File: src/rtl/inverse_permutation_func.sv
// Inverse pi lane permutation over a 5x5xSLICES state held in slice memory:
// read each 25-bit slice, apply pi^-1 within the slice, write it back in place.
module inverse_permutation_func #(
  parameter int unsigned SLICES = 64,
  parameter int unsigned ADDR_W = 6
) (
  input  logic              clk,
  input  logic              rst,
  input  logic              start,
  output logic              busy,
  output logic              done,
  output logic [ADDR_W-1:0] mem_addr,
  output logic              mem_rd_en,
  input  logic [24:0]       mem_rdata,
  output logic              mem_wr_en,
  output logic [24:0]       mem_wdata
);

  typedef enum logic [2:0] {
    IDLE  = 3'd0,
    READ  = 3'd1,
    SWAP  = 3'd2,
    WRITE = 3'd3,
    DONE  = 3'd4
  } state_t;

  localparam logic [ADDR_W-1:0] LAST = ADDR_W'(SLICES - 1);

  state_t            state;
  logic [ADDR_W-1:0] cnt;
  logic [24:0]       swap_q;
  logic [24:0]       perm;

  // out(x,y) = in(y, (2x+3y) mod 5): pure wiring, bit index 5*y+x
  always_comb begin
    perm = '0;
    for (int unsigned y = 0; y < 5; y++) begin
      for (int unsigned x = 0; x < 5; x++) begin
        perm[5*y+x] = mem_rdata[5*((2*x+3*y)%5)+y];
      end
    end
  end

  always_ff @(posedge clk or posedge rst) begin
    if (rst) begin
      state  <= IDLE;
      cnt    <= '0;
      swap_q <= '0;
    end else begin
      case (state)
        IDLE: begin
          if (start) begin
            cnt   <= '0;
            state <= READ;
          end
        end
        READ: state <= SWAP;
        SWAP: begin
          swap_q <= perm;
          state  <= WRITE;
        end
        WRITE: begin
          if (cnt == LAST) begin
            state <= DONE;
          end else begin
            cnt   <= cnt + 1'b1;
            state <= READ;
          end
        end
        DONE:    state <= IDLE;
        default: state <= IDLE;
      endcase
    end
  end

  assign busy      = (state != IDLE);
  assign done      = (state == DONE);
  assign mem_rd_en = (state == READ);
  assign mem_wr_en = (state == WRITE);
  assign mem_addr  = cnt;
  assign mem_wdata = (state == WRITE) ? swap_q : '0;

endmodule

File: config.mk
export PLATFORM = ihp-sg13g2
export DESIGN_NAME = inverse_permutation_func
export DESIGN_NICKNAME = d
export VERILOG_FILES = /design/src/rtl/inverse_permutation_func.sv
export SDC_FILE = /design/constraint.sdc
export NUM_CORES = 1
export LEC_CHECK = 0
export BUFFER_PORTS_ARGS = -buffer_cell sg13g2_buf_2
export CORE_UTILIZATION = 50
export DETAILED_ROUTE_END_ITERATION = 6
export PLACE_DENSITY_LB_ADDON = 0.05
export SYNTH_ARGS = -nofsm -noshare
export SYNTH_HDL_FRONTEND = slang
export SYNTH_SLANG_ARGS = --single-unit
export TNS_END_PERCENT = 1
File: constraint.sdc
create_clock -name clk -period 2.7 [get_ports clk]
set_input_delay 0.135 -clock clk [delete_from_list [all_inputs] [get_ports clk]]
set_output_delay 0.135 -clock clk [all_outputs]
set_load 0.02 [all_outputs]
==> metrics.md, run 1 <==
| Metric | Value |
|---|---|
| Floorplan core area | `around 0.0054 mm²` |
| Max-fanout violation count | `0` |
| RSZ-0062 raised after global routing | `no` |
| First-pass GRT wire length | `8.49 mm` |
| Length of the first detailed-routing pass in iterations | `4` |
| TritonCTS sink count | `34` |
| Count of unresolved DRC violations after routing | `0` |
| Accumulated negative setup slack | `0 ps` |
| Iteration-0 DRC count of the detailed router | `21` |
| Total buffers and inverters traversed by the critical path | `4` |
| Tightest Pin Transition | `around 340 ps` |
| Total congestion overflow | `0` |
| Via density per instance | `between 5 and 6` |
| Hold WC Path Type | `input pin to register` |
| CP Data Arrival Time | `about 1500 ps` |
| Final worst-path cycle share | `0.592` |
| DIE AREA | `approximately 0.012 mm²` |
| Width of the chip | `111 µm` |
| Post-synthesis instance area | `~0.0029 mm²` |
| Library cells used by synthesis | `24` |
| Synthesized instance count | `between 100 and 150` |
| TritonCTS clock tree | `done` |
| Share of layout cells above drive strength 1 | `0.368` |
| Number of pins with negative max-slew slack in the final report | `0` |
| Power density relative to cell area | `approximately 270 mW/mm²` |
| Final setup violating endpoints | `0` |
| H-Tree Level Count | `3` |
| Worst endpoint required time | `2570 ps` |
| Post-CTS Hold Buffers | `0` |
| Capturing element type of the critical path | `primary output` |
| Post-layout total power | `around 0.00096 W` |
| Post-route cell area | `between 0.003 and 0.004 mm²` |
| Synth top area share | `0.580` |
| Routed length on Metal3 | `between 2 and 2.5 mm` |
| CTS Buffer Depth | `2` |
| Tap cells | `0` |
| Total number of yosys warnings | `1` |
| Die Ht | `111 µm` |
| Clock transition at the registers of the reported paths | `around 40 ps` |
| # IOs | `63` |
| Metal4 wire length | `~28 µm` |
| Clock buffer count from CTS | `9` |
| Critical-path cell with the highest stage delay | `sg13g2_nand3b_1` |
| Peak fanout along the critical path | `8` |
| Setup Crit Path Kind | `register to primary output` |
| Max_cap viols | `0` |
| Maximum number of pins on one net before global-route repair | `9` |
| Setup fix buffers added after clock tree synthesis | `0` |
| Initial antenna violation count | `0` |
| Antenna Nets Post-Route | `0` |
| Net count of the finished layout | `236` |
| Cell-by-cell listing of the critical path | `nand3b_1, inv_4, buf_1, buf_1, and2_1, buf_2` |
| Area after detailed placement | `0.00340 mm²` |
| Cell with the most instances on the worst path | `sg13g2_buf_1` |
| Leakage power total | `approximately 140 nW` |
| Clock skew | `approximately 2.5 ps` |
| Via count of the routed design | `1128` |
| Count of input and output buffers | `between 60 and 70` |
| Mapped Nets | `approximately 160` |
| Hold violation total from the final report | `0` |
| Per-cell routed wire length | `about 25 µm` |
| Half-perimeter wire length after detailed placement | `between 4 and 5 mm` |
| Total of cells resized after clock tree synthesis | `0` |
| Max Freq | `between 600 and 700 MHz` |
| Proportion of synthesized chip area in sequential cells | `0.580` |
| Effective utilization at floorplan | `0.531` |
| Area added between synthesis and finish | `24.1%` |
| Peak supply drop | `between 2 and 2.5 mV` |
| Clk Tree Root Cell | `sg13g2_buf_4` |
| Outcome | `complete, no violations` |
| Final cell utilization of the core | `0.659` |
| Via count of the first global-routing pass | `between 1k and 1.5k` |
| Mean post-synth cell area | `around 22 µm²` |
| Period minus WS final | `~1600 ps` |
| Worst rel slew slack | `0.864` |
| Final Routed Wirelength | `~5.4 mm` |
| Top area cells in the synthesized netlist | `sg13g2_dfrbpq_1 58%, sg13g2_mux2_1 16%, sg13g2_and2_1 8.2%, sg13g2_buf_4 2.0%, sg13g2_a21o_1 1.8%` |
| Peak per-stage delay on the critical path | `approximately 340 ps` |
| Number of placement rows | `19` |
| Source-to-sink clock delay at the later pin of the worst-skew pair | `roughly 220 ps` |
| Yosys reg bits | `34` |
| Metal2 Routed Length | `roughly 3 mm` |
| Top cell type by total area after synthesis | `sg13g2_dfrbpq_1` |
| Ant. Diodes | `0` |
| GPL Wtd Cong | `roughly 0.55` |
| GR Util All Layers | `0.0652` |
| Crit-path leading delay family | `buffers and inverters` |
| Kind of launch point of the worst setup path | `register` |
cells in the mapped netlist (all sizes together):
master	count
dfrbpq	34
and2	26
mux2	26
buf	6
inv	6
nor2	5
a21o	4
nand2	4
o21ai	4
a21oi	2
nand2b	2
nand3	2
nand3b	2
xnor2	2
xor2	2
and3	1
and4	1
nor2b	1
nor3	1
layout by cell type, fill, tap and decap left out, types with 2 or more instances in the layout:
master            n
sg13g2_xor2_1     2
sg13g2_buf_4      9
sg13g2_buf_1     10
sg13g2_mux2_1    25
sg13g2_o21ai_1    4
sg13g2_nand2b_1   2
sg13g2_nand3_1    2
sg13g2_dfrbpq_1  34
sg13g2_nand2_1    4
sg13g2_inv_1     10
sg13g2_nand3b_1   2
sg13g2_and2_1    26
sg13g2_buf_2     62
sg13g2_a21o_1     4
sg13g2_nor2_1     5
sg13g2_xnor2_1    2
worst reg2reg max path: stages (launching register included):
cell             delay (ps)
sg13g2_dfrbpq_1         250
sg13g2_nand3b_1         260
sg13g2_buf_1            250
sg13g2_buf_1            220
sg13g2_mux2_1           170
through the flow:
| step | hold WS (ps) | setup slack [ps] | instances |
|---|---|---|---|
| after floorplan | 266 | 1770 | 131 |
| after global placement | 303 | 1390 | 197 |
| after detailed placement | 308 | 1320 | 197 |
| after CTS | 97.4 | 1100 | 212 |
| after global routing | 82.0 | 956 | 212 |
| final | 103 | 1100 | 212 |
power breakdown:
group	internal (W)	switching, W
clock network	0.000129	0.000119
logic	0.0000213	0.0000134
registers	0.000676	0.00000564
total	0.000825	0.000138
kinds of logic after synthesis:
kind of cell | count (synthesis) | synth area share
simple gates | 45 | 0.146
flops | 34 | 0.580
mux | 26 | 0.165
buf+inv | 12 | 0.0505
compound gates | 10 | 0.0385
xor+xnor | 4 | 0.0202
routing by layer:
layer,global-route usage,share of wire
Metal5,0,0
Metal4,0,0.0052
Metal3,0.0986,0.43
Metal2,0.172,0.56
registers in the layout, summed over array words and instances (netlist names):
signal	cells
state	3
swap_q	25
mem_addr	6
layout make-up:
cell class / instances / area [µm²]
clock inverters: 6 / 32.7
clock buffers: 9 / 131
repair buffers: 72 / 635
fillers: 271 / 1850
flip-flops and latches: 34 / 1670
inverters: 6 / 39.9
multi-input cells: 85 / 1060
path summary, 6_finish.rpt:
check | from | to | slack [ps] | cells after the start
max | state[1] | mem_wdata[14] | 1100 | 6
min | mem_rdata[15] | swap_q[4] | 100 | 2
max reg2reg | state[1] | swap_q[13] | 1420 | 4
min reg2reg | swap_q[15] | swap_q[15] | 320 | 1
max in group asynchronous | rst | swap_q[19] | 1910 | 4
min in group asynchronous | rst | swap_q[7] | 260 | 2
No activity file was read; power rests on OpenSTA's default activity.
==> run 2: changes to the inputs <==
--- a/config.mk
+++ b/config.mk
@@ -5,6 +5,7 @@
 export SDC_FILE = /design/constraint.sdc
 export NUM_CORES = 1
 export LEC_CHECK = 0
+export ABC_AREA = 1
 export BUFFER_PORTS_ARGS = -buffer_cell sg13g2_buf_2
 export CORE_UTILIZATION = 50
 export DETAILED_ROUTE_END_ITERATION = 6
==> constraint.sdc (replaced) <==
create_clock -name clk -period 1.7 [get_ports clk]
set_input_delay 0.085 -clock clk [delete_from_list [all_inputs] [get_ports clk]]
set_output_delay 0.085 -clock clk [all_outputs]
set_load 0.02 [all_outputs]
==> run 2 against run 1 <==
  * Flip-flop and latch count did not move
  * Worst hold slack got worse by 60 ps
  * Clock skew rose by 1.4 ps
  * Synthesized cell count rose by 21%
  * First-iteration DRC count rose to 3.0 times the previous value
  * Sequential power rose to 2.5 times the previous value
  * Core utilization rose by 0.86 points
  * Largest cell class unchanged
  * Total power rose to 3.4 times the previous value
  * Largest power group unchanged
==> metrics.md, run 2 <==
| Metric | Value |
|---|---|
| Switching share of power | `0.284 (was 0.143)` |
| Floorplan core area | `0.00538 mm² (was 0.00541 mm²)` |
| Count of unresolved DRC violations after routing | `0 (unchanged)` |
| Worst rel slew slack | `0.910 (was 0.864)` |
| Clock buffer count from CTS | `9 (unchanged)` |
| Iteration-0 DRC count of the detailed router | `63 (was 21)` |
| H-Tree Level Count | `3 (unchanged)` |
| Max FFs per register | `25 (unchanged)` |
| Share of layout cells above drive strength 1 | `0.333 (was 0.368)` |
| Die Ht | `111 µm (about the same)` |
| Half-perimeter wire length after detailed placement | `4.25 mm (was 4.34 mm)` |
| Per-cell routed wire length | `21.7 µm (was 25.3 µm)` |
| Number of placement rows | `19 (unchanged)` |
| Number of pins with negative max-slew slack in the final report | `0 (unchanged)` |
| Clock skew | `3.86 ps (was 2.48 ps)` |
| Internal power of the cells | `0.00233 W (was 0.000825 W)` |
| Synth top area share | `0.584 (was 0.580)` |
| GR Util All Layers | `0.0623 (was 0.0652)` |
| Dominant register cell in the synthesized netlist | `sg13g2_dfrbpq_1 (unchanged)` |
| Net count of the finished layout | `267 (was 236)` |
| Outcome | `complete, no violations (unchanged)` |
| Width of the chip | `111 µm (about the same)` |
| Max_cap viols | `0 (unchanged)` |
| Accumulated negative setup slack | `0 ps (unchanged)` |
| CP Data Arrival Time | `1250 ps (was 1460 ps)` |
| Hold violation total from the final report | `0 (unchanged)` |
| Via density per instance | `4.94 (was 5.32)` |
| Clock network fraction of design power | `0.120 (was 0.257)` |
| Setup Crit Path Kind | `register to primary output (unchanged)` |
| Tap cells | `0 (unchanged)` |
| Hold WC Path Type | `input pin to register (unchanged)` |
| List of most frequent post-synthesis cells | `34 x sg13g2_dfrbpq_1, 26 x sg13g2_nor2_1, 20 x sg13g2_inv_1 (was 34 x sg13g2_dfrbpq_1, 26 x sg13g2_and2_1, 25 x sg13g2_mux2_1)` |
| Share of total power in sequential cells | `0.526 (was 0.707)` |
| Worst Hold Slack | `43.0 ps (was 103 ps)` |
| DIE AREA | `0.0122 mm² (was 0.0123 mm²)` |
| Worst endpoint required time | `1620 ps (was 2570 ps)` |
| Max-fanout violation count | `0 (unchanged)` |
| Period minus WS final | `1330 ps` |
| Ant. Diodes | `0 (unchanged)` |
| Mapped Nets | `187 (was 159)` |
| Total buffers and inverters traversed by the critical path | `4 (unchanged)` |
| TritonCTS sink count | `34 (unchanged)` |
| R2R setup slack | `600 ps (was 1420 ps)` |
| RSZ-0062 raised after global routing | `no (unchanged)` |
| Peak supply drop | `5.30 mV (was 2.03 mV)` |
| Via count of the first global-routing pass | `1257 (was 1266)` |
| Library cells used by synthesis | `21 (was 24)` |
| Final setup violating endpoints | `0 (unchanged)` |
| Area added between synthesis and finish | `25.8% (was 24.1%)` |
| Via count of the routed design | `1200 (was 1128)` |
| Final worst-path cycle share | `0.785` |
| Total congestion overflow | `0 (unchanged)` |
| Logic pwr share | `0.354 (was 0.036)` |
| Yosys reg bits | `34 (unchanged)` |
| Effective utilization at floorplan | `0.531 (about the same)` |
| Peak per-stage delay on the critical path | `210 ps (was 340 ps)` |
| Post-CTS Hold Buffers | `0 (unchanged)` |
| Top library cells by usage in the layout, fill and taps aside | `63 x sg13g2_buf_2, 34 x sg13g2_dfrbpq_1, 26 x sg13g2_inv_1, 26 x sg13g2_nor2_1 (was 62 x sg13g2_buf_2, 34 x sg13g2_dfrbpq_1, 26 x sg13g2_and2_1)` |
| Sw Pwr | `0.000921 W (was 0.000138 W)` |
| GPL Wtd Cong | `0.514 (was 0.555)` |
| First-pass GRT wire length | `8.16 mm (was 8.49 mm)` |
| Total number of yosys warnings | `1 (unchanged)` |
| Crit-path leading delay family | `buffers and inverters (unchanged)` |
| Top area cells in the synthesized netlist | `sg13g2_dfrbpq_1 58%, sg13g2_mux2_1 9.5%, sg13g2_nor2_1 6.6%, sg13g2_nor2b_1 4.8%, sg13g2_inv_1 3.8% (was sg13g2_dfrbpq_1 58%, sg13g2_mux2_1 16%, sg13g2_and2_1 8.2%, sg13g2_buf_4 2.0%, sg13g2_a21o_1 1.8%)` |
| Critical-path cell with the highest stage delay | `sg13g2_dfrbpq_1 (was sg13g2_nand3b_1)` |
| Synthesized instance count | `159 (was 131)` |
| Dominant cell by count in the synthesized netlist | `sg13g2_dfrbpq_1 (unchanged)` |
| Fill cells | `269 (was 271)` |
| Total area of multi-input combinational cells | `976 µm² (was 0.00106 mm²)` |
| Cell-by-cell listing of the critical path | `nand2_2, nor2_2, inv_4, buf_1, buf_1, nor2b_1, buf_2 (was nand3b_1, inv_4, buf_1, buf_1, and2_1, buf_2)` |
| Max Freq | `749 MHz` |
| CTS Buffer Depth | `2 (unchanged)` |
| Peak fanout along the critical path | `8 (unchanged)` |
| Proportion of synthesized chip area in sequential cells | `0.584 (was 0.580)` |
| Count of input and output buffers | `62 (unchanged)` |
| Leakage power total | `134 nW (was 140 nW)` |
| Register area | `0.00167 mm² (unchanged)` |
| Length of the first detailed-routing pass in iterations | `4 (unchanged)` |
| Kind of launch point of the worst setup path | `register (unchanged)` |
| Cell with the most instances on the worst path | `sg13g2_buf_1 (unchanged)` |
| # IOs | `63 (unchanged)` |
| Tightest Pin Transition | `226 ps (was 340 ps)` |
| Antenna Nets Post-Route | `0 (unchanged)` |
| Final Routed Wirelength | `5.27 mm (was 5.37 mm)` |
| Power density relative to cell area | `905 mW/mm² (was 270 mW/mm²)` |
| Total of cells resized after clock tree synthesis | `0 (unchanged)` |
| Post-synthesis instance area | `0.00285 mm² (was 0.00287 mm²)` |
| Maximum number of pins on one net before global-route repair | `9 (unchanged)` |
| Most flop-heavy register | `swap_q (unchanged)` |
| Clock transition at the registers of the reported paths | `40 ps (about the same)` |
| Setup fix buffers added after clock tree synthesis | `0 (unchanged)` |
| TritonCTS clock tree | `done (unchanged)` |
| Clk Tree Root Cell | `sg13g2_buf_4 (unchanged)` |
| Top cell type by total area after synthesis | `sg13g2_dfrbpq_1 (unchanged)` |
| Capturing element type of the critical path | `primary output (unchanged)` |
| Commonest non-fill, non-tap cell in the layout | `sg13g2_buf_2 (unchanged)` |
| Source-to-sink clock delay at the later pin of the worst-skew pair | `220 ps (about the same)` |
| Initial antenna violation count | `0 (unchanged)` |
| Mean post-synth cell area | `18.0 µm² (was 21.9 µm²)` |
-- run 2: worst register-to-register path: stages (launching register included) --
cell	delay, ps
sg13g2_dfrbpq_1	200
sg13g2_nor2_1	80
sg13g2_nand2_1	180
sg13g2_buf_1	190
sg13g2_buf_1	170
sg13g2_mux2_1	160
-- run 2: final cells by class --
| cell class | count | share of cell area |
|---|---|---|
| Sequential cell | 34 | 0.464 |
| Multi-Input combinational cell | 97 | 0.272 |
| Clock buffer | 9 | 0.0364 |
| Inverter | 22 | 0.0354 |
| Clock inverter | 6 | 0.00910 |
| Timing Repair Buffer | 75 | 0.183 |
-- run 2: cell families after synthesis --
| logic type | Yosys count | share of synthesized area |
|---|---|---|
| flip-flops | 34 | 0.584 |
| AND/OR/NAND/NOR | 66 | 0.195 |
| AO/OA/AOI/OAI | 16 | 0.0515 |
| multiplexers | 15 | 0.0954 |
| buffers and inverters | 28 | 0.0744 |
-- run 2: power groups by stage --
stage	combinational, W	clock (W)	sequential (W)
5_1_grt	0.00127	0.000434	0.00174
4_1_cts	0.00117	0.000403	0.00171
2_1_floorplan	0.000814	0	0.00171
3_5_place_dp	0.00117	0	0.00173
3_3_place_gp	0.00115	0	0.00171
6_report	0.00115	0.000391	0.00171
-- run 2: final timing paths --
path,startpoint,end,cells after the start
min in group asynchronous,rst,swap_q[13],2
min reg2reg,swap_q[0],swap_q[0],2
max,state[0],mem_wdata[14],7
max in group asynchronous,rst,swap_q[4],4
max reg2reg,state[0],swap_q[24],5
min,mem_rdata[19],swap_q[23],3
-- run 2: through the flow --
stage	util	area, µm²	setup slack [ps]	instances	total power (W)
floorplan	-	2850	818	159	0.00253
global placement	0.637	3430	630	228	0.00285
detailed placement	0.637	3430	585	228	0.00289
CTS	0.668	3590	330	243	0.00329
global route	0.668	3590	230	243	0.00345
finish	0.668	3590	365	243	0.00325
-- run 2: layer usage --
layer / share of wire / GRT usage / routed length (µm) / vias up
Metal1: - / - / - / 694
Metal2: 0.55 / 0.162 / 2880 / 506
Metal3: 0.45 / 0.0961 / 2380 / 0
Metal4: 0 / 0 / 0 / 0
Metal5: 0 / 0 / 0 / -
==> run 3: changes to the inputs <==
==> constraint.sdc (replaced) <==
create_clock -name clk -period 1.3 [get_ports clk]
set_input_delay 0.065 -clock clk [delete_from_list [all_inputs] [get_ports clk]]
set_output_delay 0.065 -clock clk [all_outputs]
set_load 0.02 [all_outputs]
==> run 3 against run 2 <==
  * Critical path depth is 1 lower
  * Clock-buffer cell count did not move
  * Cell count grew 2.1%
  * Core utilization rose by 1.1 points
  * Die area is the same
  * Clock skew shrank 0.64 ps
  * Setup slack lost 180 ps
  * Wire length is 2.8% higher
  * Design area rose by 1.6%
  * Critical path type unchanged
  * Largest power group unchanged
==> metrics.md, run 3 (synthesis gave the netlist of run 2 again) <==
| Metric | Value |
|---|---|
| Outcome | `complete, no violations (unchanged)` |
| # IOs | `63 (unchanged)` |
| R2R setup slack | `350 ps (was 600 ps)` |
| Setup Crit Path Kind | `register to primary output (unchanged)` |
| Via count of the routed design | `1285 (was 1200)` |
| Critical-path cell with the highest stage delay | `sg13g2_dfrbpq_1 (unchanged)` |
| Per-cell routed wire length | `21.8 µm (was 21.7 µm)` |
| Number of cells in the finished layout apart from fillers | `248 (was 243)` |
| Peak per-stage delay on the critical path | `250 ps (was 210 ps)` |
| Clock buffer count from CTS | `9 (unchanged)` |
| Final setup violating endpoints | `0 (unchanged)` |
| Top library cells by usage in the layout, fill and taps aside | `62 x sg13g2_buf_2, 34 x sg13g2_dfrbpq_1, 26 x sg13g2_inv_1, 26 x sg13g2_nor2_1, 16 x sg13g2_buf_1 (was 63 x sg13g2_buf_2, 34 x sg13g2_dfrbpq_1, 26 x sg13g2_inv_1, 26 x sg13g2_nor2_1)` |
| Cells after DPL | `230 (was 228)` |
| DIE AREA | `0.0122 mm² (unchanged)` |
| Peak fanout along the critical path | `8 (unchanged)` |
| GPL Wtd Cong | `0.529 (was 0.514)` |
| Hold violation total from the final report | `0 (unchanged)` |
| Final cell utilization of the core | `0.678 (was 0.668)` |
| Clock transition at the registers of the reported paths | `40 ps (about the same)` |
| Worst rel slew slack | `0.909 (was 0.910)` |
| Total congestion overflow | `0 (unchanged)` |
| RSZ-0062 raised after global routing | `no (unchanged)` |
| Max_cap viols | `0 (unchanged)` |
| Tightest Pin Transition | `228 ps (was 226 ps)` |
| CP Data Arrival Time | `1050 ps (was 1250 ps)` |
| Half-perimeter wire length after detailed placement | `4.38 mm (was 4.25 mm)` |
| TritonCTS clock tree | `done (unchanged)` |
| Crit path setup slack, layout | `183 ps (was 365 ps)` |
| Ant. Diodes | `0 (unchanged)` |
| Worst Hold Slack | `24.1 ps (was 43.0 ps)` |
| Commonest non-fill, non-tap cell in the layout | `sg13g2_buf_2 (unchanged)` |
| Area added between synthesis and finish | `27.8% (was 25.8%)` |
| Die Ht | `111 µm (unchanged)` |
| Floorplan core area | `0.00538 mm² (unchanged)` |
| Pre-CTS worst setup slack | `330 ps (was 585 ps)` |
| Share of layout cells above drive strength 1 | `0.331 (was 0.333)` |
| Number of placement rows | `19 (unchanged)` |
| Initial antenna violation count | `0 (unchanged)` |
| First-pass GRT wire length | `8.79 mm (was 8.16 mm)` |
| Net count of the finished layout | `272 (was 267)` |
| Cell-by-cell listing of the critical path | `inv_1, nor2_2, inv_4, buf_1, nor2_1, buf_2 (was nand2_2, nor2_2, inv_4, buf_1, buf_1, nor2b_1, buf_2)` |
| Most flop-heavy register | `swap_q (unchanged)` |
| Fill cells | `278 (was 269)` |
| Antenna Nets Post-Route | `0 (unchanged)` |
| Period minus WS final | `~1100 ps` |
| Worst endpoint required time | `1240 ps (was 1620 ps)` |
| Crit-path leading delay family | `buffers and inverters (unchanged)` |
| Peak supply drop | `6.99 mV (was 5.30 mV)` |
| Count of input and output buffers | `62 (unchanged)` |
| Total area of multi-input combinational cells | `976 µm² (unchanged)` |
| Length of the first detailed-routing pass in iterations | `4 (unchanged)` |
| Clk Tree Root Cell | `sg13g2_buf_4 (unchanged)` |
| Max Freq | `between 800 and 900 MHz` |
| Max-fanout violation count | `0 (unchanged)` |
| Final Routed Wirelength | `5.41 mm (was 5.27 mm)` |
| H-Tree Level Count | `3 (unchanged)` |
| Clock skew | `3.23 ps (was 3.86 ps)` |
| Via count of the first global-routing pass | `1391 (was 1257)` |
| Accumulated negative setup slack | `0 ps (unchanged)` |
| GR Util All Layers | `0.0661 (was 0.0623)` |
| Number of pins with negative max-slew slack in the final report | `0 (unchanged)` |
| Width of the chip | `111 µm (unchanged)` |
| Hold WC Path Type | `input pin to register (unchanged)` |
| Count of unresolved DRC violations after routing | `0 (unchanged)` |
| Via density per instance | `5.18 (was 4.94)` |
| Leakage power total | `129 nW (was 134 nW)` |
| Power density relative to cell area | `1180 mW/mm² (was 905 mW/mm²)` |
| Tap cells | `0 (unchanged)` |
| Total buffers and inverters traversed by the critical path | `4 (unchanged)` |
| Effective utilization at floorplan | `0.531 (unchanged)` |
| Maximum number of pins on one net before global-route repair | `9 (unchanged)` |
| Capturing element type of the critical path | `primary output (unchanged)` |
| Max FFs per register | `25 (unchanged)` |
| Source-to-sink clock delay at the later pin of the worst-skew pair | `220 ps (about the same)` |
| CTS Buffer Depth | `2 (unchanged)` |
| Final worst-path cycle share | `0.859` |
| TritonCTS sink count | `34 (unchanged)` |
| Total of cells resized after clock tree synthesis | `0 (unchanged)` |
| Kind of launch point of the worst setup path | `register (unchanged)` |
| Register area | `0.00167 mm² (unchanged)` |
| Iteration-0 DRC count of the detailed router | `42 (was 63)` |
## run 3: cell types whose count changed in the layout (fill, tap and decap cells not counted), sizes merged
cell	delta
buf	+5
## run 3: through the flow
| step | cell area [µm²] | power (W) |
|---|---|---|
| 3_3_place_gp | 3460 | 0.00378 |
| 4_1_cts | 3630 | 0.00435 |
| 6_report | 3650 | 0.00432 |
| 2_1_floorplan | 2850 | 0.00331 |
| 5_1_grt | 3650 | 0.00459 |
| 3_5_place_dp | 3460 | 0.00382 |
## run 3: area by class of cell
cell class / instances / share of cell area
Clock buffer: 9 / 0.0358
Clock inverter: 6 / 0.00895
Inverter: 22 / 0.0348
Multi-Input combinational cell: 97 / 0.268
Sequential cell: 34 / 0.456
Timing Repair Buffer: 80 / 0.196
## run 3: report_power, final
part | internal [W] | switching, W
Clock | 0.000267 | 0.000252
Combinational | 0.000748 | 0.000815
Sequential | 0.00208 | 0.000160
Total | 0.00309 | 0.00123
## run 3: routing by layer
metal | wire length (µm) | vias to the layer above | track usage
Metal1 | - | 705 | -
Metal5 | 0 | - | 0
Metal3 | 2450 | 10 | 0.108
Metal2 | 2920 | 570 | 0.164
Metal4 | 42 | 0 | 0
## run 3: worst paths after layout
path                                end     startpoint  cells after the start
hold reg to reg               swap_q[7]      swap_q[7]                      2
hold / removal                swap_q[8]  mem_rdata[21]                      3
max in group asynchronous    swap_q[10]            rst                      3
min in group asynchronous    swap_q[13]            rst                      2
setup / recovery           mem_wdata[6]       state[1]                      6
setup reg to reg             swap_q[15]       state[0]                      4
## run 3: worst reg2reg max path, stage delays in order (launching register included)
cell and delay [ps]:
sg13g2_dfrbpq_1 190, sg13g2_nor2_1 80, sg13g2_nand2_1 160, sg13g2_buf_1 220, sg13g2_mux2_1 180
## run 3: timing repair
item | in CTS | in global routing
setup endpoints to repair | 0 | 12
setup buffers | 0 | 3
hold buffers | 0 | 0
